**config.mk**
```make
export PLATFORM = asap7
export DESIGN_NAME = data_in_fifo
export DESIGN_NICKNAME = d
export VERILOG_FILES = /design/src/rtl/data_in_fifo_pkg.sv /design/src/rtl/data_in_fifo_mem_dp.sv /design/src/rtl/data_in_fifo.sv
export SDC_FILE = /design/constraint.sdc
export NUM_CORES = 1
export LEC_CHECK = 0
export ABC_AREA = 1
export BUFFER_PORTS_ARGS = -buffer_cell BUFx2_ASAP7_75t_R
export CELL_PAD_IN_SITES_DETAIL_PLACEMENT = 0
export CELL_PAD_IN_SITES_GLOBAL_PLACEMENT = 1
export CORE_AREA = 3 3 24.8 25
export CORNER = WC
export CTS_CLUSTER_SIZE = 14
export DETAILED_ROUTE_END_ITERATION = 7
export DIE_AREA = 0 0 27.8 28
export PLACE_DENSITY = 0.83
export SLEW_MARGIN = 25
export SYNTH_ARGS = -nofsm -noshare
export SYNTH_HDL_FRONTEND = slang
export SYNTH_SLANG_ARGS = --single-unit
export TNS_END_PERCENT = 30
```
**constraint.sdc**
```tcl
# times in ps, capacitances in fF
create_clock -name clk0 -period 670 [get_ports clk0]
set_input_delay 33.5 -clock clk0 [delete_from_list [all_inputs] [get_ports clk0]]
set_output_delay 33.5 -clock clk0 [all_outputs]
set_load 2 [all_outputs]
```
**src/rtl/data_in_fifo_pkg.sv**
```systemverilog
// Shared widths, mask constant and a log2 helper for the SDRAM write-data input path.
package data_in_fifo_pkg;

    localparam int DATA_W_DEF = 32;
    localparam int DQM_W_DEF  = DATA_W_DEF / 8;

    // Every byte masked: the safe mask value before any real word has been popped.
    localparam logic [DQM_W_DEF-1:0] DQM_ALL_MASKED = '1;

    function automatic int clog2(input int value);
        int r;
        r = 0;
        while ((1 << r) < value) begin
            r = r + 1;
        end
        return r;
    endfunction

endpackage

```
**src/rtl/data_in_fifo_mem_dp.sv**
```systemverilog
// Dual-port register array: synchronous write, asynchronous read, no reset.
module data_in_fifo_mem_dp #(
    parameter int WIDTH  = 36,
    parameter int DEPTH  = 8,
    parameter int ADDR_W = 3
) (
    input  logic              i_clk,
    input  logic              i_wr_en,
    input  logic [ADDR_W-1:0] i_wr_addr,
    input  logic [WIDTH-1:0]  i_wr_dat,
    input  logic [ADDR_W-1:0] i_rd_addr,
    output logic [WIDTH-1:0]  o_rd_dat
);

    logic [WIDTH-1:0] r_mem [DEPTH];

    always_ff @(posedge i_clk) begin
        if (i_wr_en) begin
            r_mem[i_wr_addr] <= i_wr_dat;
        end
    end

    assign o_rd_dat = r_mem[i_rd_addr];

endmodule

```
**src/rtl/data_in_fifo.sv**
```systemverilog
// Host write-data FIFO feeding the SDRAM datapath; data and mask share one memory word
// so they leave together on the registered output stage, one cycle after rd_en.
module data_in_fifo
    import data_in_fifo_pkg::*;
#(
    parameter int DATA_W    = DATA_W_DEF,
    parameter int DQM_W     = DATA_W / 8,
    parameter int DEPTH     = 8,
    parameter int AFULL_LVL = DEPTH - 2,
    parameter int CNT_W     = clog2(DEPTH) + 1
) (
    input  logic              clk0,
    input  logic              reset,
    input  logic              flush,
    input  logic              host_valid,
    output logic              host_ready,
    input  logic [DATA_W-1:0] datain,
    input  logic [DQM_W-1:0]  dm,
    input  logic              rd_en,
    output logic [DATA_W-1:0] datain2,
    output logic [DQM_W-1:0]  dqm,
    output logic              dout_valid,
    output logic [CNT_W-1:0]  count,
    output logic              almost_full,
    output logic              empty,
    output logic              underflow
);

    localparam int PTR_W  = clog2(DEPTH);
    localparam int WORD_W = DATA_W + DQM_W;

    logic [PTR_W-1:0]  r_wr_ptr;
    logic [PTR_W-1:0]  r_rd_ptr;
    logic [CNT_W-1:0]  r_count;
    logic [DATA_W-1:0] r_datain2;
    logic [DQM_W-1:0]  r_dqm;
    logic              r_dout_valid;
    logic              r_underflow;

    logic              w_full;
    logic              w_empty;
    logic              w_push;
    logic              w_pop;
    logic [WORD_W-1:0] w_rd_word;

    // Flags come from the registered count only, so host_ready never sees rd_en.
    assign w_full  = (r_count == CNT_W'(DEPTH));
    assign w_empty = (r_count == '0);
    assign w_push  = host_valid & ~w_full & ~flush;
    assign w_pop   = rd_en & ~w_empty & ~flush;

    data_in_fifo_mem_dp #(
        .WIDTH  (WORD_W),
        .DEPTH  (DEPTH),
        .ADDR_W (PTR_W)
    ) u_mem (
        .i_clk     (clk0),
        .i_wr_en   (w_push),
        .i_wr_addr (r_wr_ptr),
        .i_wr_dat  ({dm, datain}),
        .i_rd_addr (r_rd_ptr),
        .o_rd_dat  (w_rd_word)
    );

    always_ff @(posedge clk0 or posedge reset) begin
        if (reset) begin
            r_wr_ptr     <= '0;
            r_rd_ptr     <= '0;
            r_count      <= '0;
            r_datain2    <= '0;
            r_dqm        <= '1;
            r_dout_valid <= 1'b0;
            r_underflow  <= 1'b0;
        end else if (flush) begin
            // Output registers keep their last word; only the queue is discarded.
            r_wr_ptr     <= '0;
            r_rd_ptr     <= '0;
            r_count      <= '0;
            r_dout_valid <= 1'b0;
            r_underflow  <= 1'b0;
        end else begin
            r_dout_valid <= w_pop;
            r_underflow  <= rd_en & w_empty;
            if (w_push) begin
                r_wr_ptr <= r_wr_ptr + PTR_W'(1);
            end
            if (w_pop) begin
                r_rd_ptr  <= r_rd_ptr + PTR_W'(1);
                r_datain2 <= w_rd_word[DATA_W-1:0];
                r_dqm     <= w_rd_word[DATA_W +: DQM_W];
            end
            case ({w_push, w_pop})
                2'b10:   r_count <= r_count + CNT_W'(1);
                2'b01:   r_count <= r_count - CNT_W'(1);
                default: r_count <= r_count;
            endcase
        end
    end

    assign host_ready  = ~w_full;
    assign empty       = w_empty;
    assign almost_full = (r_count >= CNT_W'(AFULL_LVL));
    assign count       = r_count;
    assign datain2     = r_datain2;
    assign dqm         = r_dqm;
    assign dout_valid  = r_dout_valid;
    assign underflow   = r_underflow;

endmodule

```
# == Word-level counts from Yosys, hierarchy flattened ==
# Memories as Yosys holds them, arrays and structs flattened. A register that Yosys moved wholly into a read port is not among the register bits.
# Cells that the tools add are included.
# W data, S select, Z words.
# totals
register_bits,12
latch_bits,0
ram_bits,288
mem_bits_ro,0
output_inout_bits,45
word_cells,37
mem_count,1
# classes
n_addsub,4
multipliers,0
div_mod_pow,0
order_cmp,1
n_eq_ne,3
n_shift,0
mux,10
bitwise,8
n_reduce_logical,5
# mem_list
name,depth,word_bits,read_ports,rd_ports_with_merged_regs,wr,line,source
u_mem.r_mem,8,36,1,1,1,data_in_fifo_mem_dp.sv:15,logic [WIDTH-1:0] r_mem [DEPTH];
# ops
operator,count
$mux W3,4
$pmux W4 S2,1
$add A3 B1 Y3 const B,2
$and A1 B1 Y1,5
$add A4 B1 Y4 const B,1
$eq A4 B4 Y1 const B,1
$ge A4 B3 Y1 const B,1
$logic_not A4 Y1,1
$mux W1,4
$mux W4,1
$reduce_bool A2 Y1,2
$sub A4 B1 Y4 const B,1
$not A1 Y1,3
$reduce_bool A3 Y1,1
$eq A2 B1 Y1 const B,1
$eq A2 B2 Y1 const B,1
$reduce_and A2 Y1,1

# == Logic depth before layout (Yosys ltp) ==
# logic_depth
depth_word,7
mapped_depth,10
ltp_nobuf,9

# == By module ==
# From an unflattened synthesis, not the netlist that was laid out.
# hier_totals
cells_unflattened,1712
hier_area_um2,230.772
# by_module_without_submodules
module,n_inst,cells_per_inst,area_each_um2
data_in_fifo_mem_dp,1,1465,196.553
data_in_fifo,1,247,34.219

# == Worst setup path before layout ==
# OpenSTA, ideal clock, no wires.
# synth_path
kind,register to register
startpoint,"register r_count[3], in the netlist count[3]"
endpoint,"register r_count[2], in the netlist count[2]"
setup_ps,38.6
arrival_time_ps,472.3
slack_ps,159.0
stages_incl_launch_ff,10
synth_period_minus_slack_ps,511.0
cell_sequence,DFFASRHQNx1 -> NAND2x1 -> INVx1 -> AOI21x1 -> NAND2x1 -> INVx1 -> FAx1 -> XOR2x2 -> XOR2x2 -> OAI22x1
# synth_between
elab_chain_cells,7
# synth_rtl
item,line,source
"start, declared",data_in_fifo.sv:34,logic [CNT_W-1:0] r_count;
"start signal, assigned",data_in_fifo.sv:93,2'b10: r_count <= r_count + CNT_W'(1);
"start signal, assigned",data_in_fifo.sv:94,2'b01: r_count <= r_count - CNT_W'(1);
"start signal, assigned",data_in_fifo.sv:95,default: r_count <= r_count;
$eq A4 B4 Y1 or $logic_not A4 Y1 (tied branches),"data_in_fifo.sv:47, data_in_fifo.sv:48",
$not A1 Y1 (on tied branches),"data_in_fifo.sv:49, data_in_fifo.sv:50",
$and A1 B1 Y1 (on tied branches) (2 in a row),"data_in_fifo.sv:49, data_in_fifo.sv:50",
$eq A2 B1 Y1 or $eq A2 B2 Y1 (tied branches),data_in_fifo.sv:92,"case ({w_push, w_pop})"
$pmux W4 S2,data_in_fifo.sv:92,
$mux W4,data_in_fifo.sv:74,end else if (flush) begin
# Several ways; a longest one is shown, not always the timed one.
# A chain may end at the register's enable or synchronous reset.

==> qor.yml <==
cts:
  ctsResizeCount: 0
  clk-insertion-delay-late_ps: 140
  clkTransAtPathRegs_ps: 21
  root_buffer: "BUFx8"
  cts.sinks: 336
  cts_tree: "built"
  cts_buffers: 27
  clk_path_buf_depth: 3
  ctsHtreeMaxLevel: 1
cells_and_area:
  final_cell_mix: "DFFHQNx1, OAI21x1, AO21x1"
  area_growth_syn_to_layout_pct: 7.75
  fillers: 2354
  nets: 1877
  mostFrequentLayoutCell: "DFFHQNx1"
  layout-drive-gt1-share: 0.200
  fin_area_um2: 253
  regArea_um2: 102
  antenna_cells: 0
  fin_cells: 2012
  multi_input_area_um2: 107
floorplanning:
  die_x_um: 27.8
  core-area_um2: 470
  io_pins: 86
  floorplan.initialDensity: 0.500
  fp.dieH_um: 28
  row_count: 80
  die_area_um2: 778
yosys:
  syn_area_um2: 235
  async_flop_share: 0.143
  postSynthAreaPerCell_um2: 0.140
  synth_warnings: 1
  synth.area.top_cells: "DFFHQNx1, OAI21x1, AO21x1"
  ys_types: 30
  ys_ff_latch: 336
  yosysSeqAreaShare: 0.435
  synth_top_cell_area_share: 0.357
  synth_ff_type: "DFFHQNx1"
  synth_cells: 1684
  synth_largest_area_cell: "DFFHQNx1"
sta:
  hold_viol: 0
  worst_pin_slew_ps: 226
  fin_crit_sh: 0.861
  finalMaxSlewViolations: 0
  min_period_ps: 577
  final.setup.worst_slack_ps: 92.8
  max_freq_ghz: 1.73
  relSlewSlack: 0.293
  rsz0062_at_grt: "false"
  fin_skew_ps: 17.1
  finalSetupTns_ps: 0
  finalSetupViolCount: 0
  hold_slack_ps: 4.24
routing:
  vias: 14800
  dr.first_iter.drc_count: 256
  drc: 0
  vias_per_cell: 7.37
  routed_wirelength_um: 4660
  avgRoutedWirePerCell_um: 2.32
  first_pass_iters: 3
  ant_nets: 0
place:
  dp_slack_ps: 109
  io_buffers: 85
  place.gp.congestion: 0.532
  placedCellCount: 1868
  placed_area_um2: 236
  dpl.hpwl_um: 2970
flow_run:
  maxCapViolCount: 0
global_routing:
  grt_pass1_vias: 13700
  grt_overflow: 0
  grt_usage: 0.0711
  grt_max_degree: 76
  grt_pass1_wl_um: 7270
setup_path:
  start_kind: "flop"
  critPathRequiredTime_ps: 789
  worstPathArrival_ps: 696
  crit_fanout: 17
  cp-end-kind: "flop"
  critPathKind: "reg2reg"
run_status:
  status: "complete, no violations"
power:
  p_leak_nw: 2920
  peakVddDrop_mv: 4.33
  p_per_area_mw_per_mm2: 7430
min_path:
  hold_class: "in2reg"
[metal layers]
layer	routed length, µm	up-vias	global-route usage
M1	-	5764	-
M2	1860	8300	0.169
M3	2270	663	0.144
M4	420	97	0.0178
M6	0	0	0
M7	0	-	0
M5	119	0	0.0125
[cell type report]
type,count,area share
clock inverter,1,0.000576
sequential,336,0.404
inverter,178,0.0316
timing repair buffer,232,0.0768
clock buffer,45,0.0377
tie,48,0.00829
tap,160,0.0184
multi-input combinational,1012,0.423
[per-stage QoR]
| stage | utilization | power, mW |
|---|---|---|
| floorplan | - | 1.37 |
| global placement | 0.499 | 1.47 |
| detailed placement | 0.503 | 1.50 |
| CTS | 0.538 | 1.89 |
| global route | 0.539 | 1.95 |
| finish | 0.539 | 1.88 |
[what timing repair did]
item,4_1_cts,5_1_grt
setup endpoints to repair,0,0
hold buffers,95,1
setup buffers,0,0
endpoints found under the hold margin,326,1
[sequential cells by signal, summed over array words and instances (netlist names)]
signal       count
r_rd_ptr         3
r_wr_ptr         3
dqm              4
count            4
datain2         32
dout_valid       1
u_mem.r_mem    288
underflow        1
[kinds of logic after synthesis]
family	count (synthesis)	synth area share
simple gates	385	0.156
fa+ha+maj	1	0.000869
compound gates	624	0.297
xor+xnor	2	0.00137
other cells	1	0.000186
flops	336	0.435
buf+inv	335	0.109
[synthesized netlist by cell type (29+ instances only)]
cell type	count
AO21x1	247
AOI21x1	29
AND3x1	42
NAND2x2	50
BUFx4f	34
DFFHQNx1	288
BUFx2	65
NOR2x1	48
OAI21x1	258
NAND2x1	224
DFFASRHQNx1	48
INVx1	176
AOI221x1	36
[critical path, cell delays in order (launching register included)]
cell	delay, ps
DFFASRHQNx1	172
NOR2x1	52
BUFx2	88
INVx1	113
OA21x2	64
AND3x1	47
OAI21x1	17
[worst paths after layout]
kind	from	end	slack, ps	cells after the start
max	r_rd_ptr[1]$_DFFE_PP0P_	datain2[27]$_DFFE_PP0P_	93	6
min	datain[5]	u_mem.r_mem[3][5]$_DFFE_PP_	4	5
max reg2reg	r_rd_ptr[1]$_DFFE_PP0P_	datain2[27]$_DFFE_PP0P_	93	6
min reg2reg	u_mem.r_mem[5][29]$_DFFE_PP_	u_mem.r_mem[5][29]$_DFFE_PP_	75	1
max in group asynchronous	reset	datain2[13]$_DFFE_PP0P_	503	7
min in group asynchronous	reset	dqm[0]$_DFFE_PP1P_	13	6
[where the power goes]
| group | leakage [nW] | internal (mW) | switching [mW] | total [mW] |
|---|---|---|---|---|
| Clock | 199 | 0.226 | 0.168 | 0.394 |
| Sequential | 1030 | 0.735 | 0.0963 | 0.832 |
| Combinational | 1690 | 0.310 | 0.343 | 0.655 |
(Power assumes the default switching activity.)
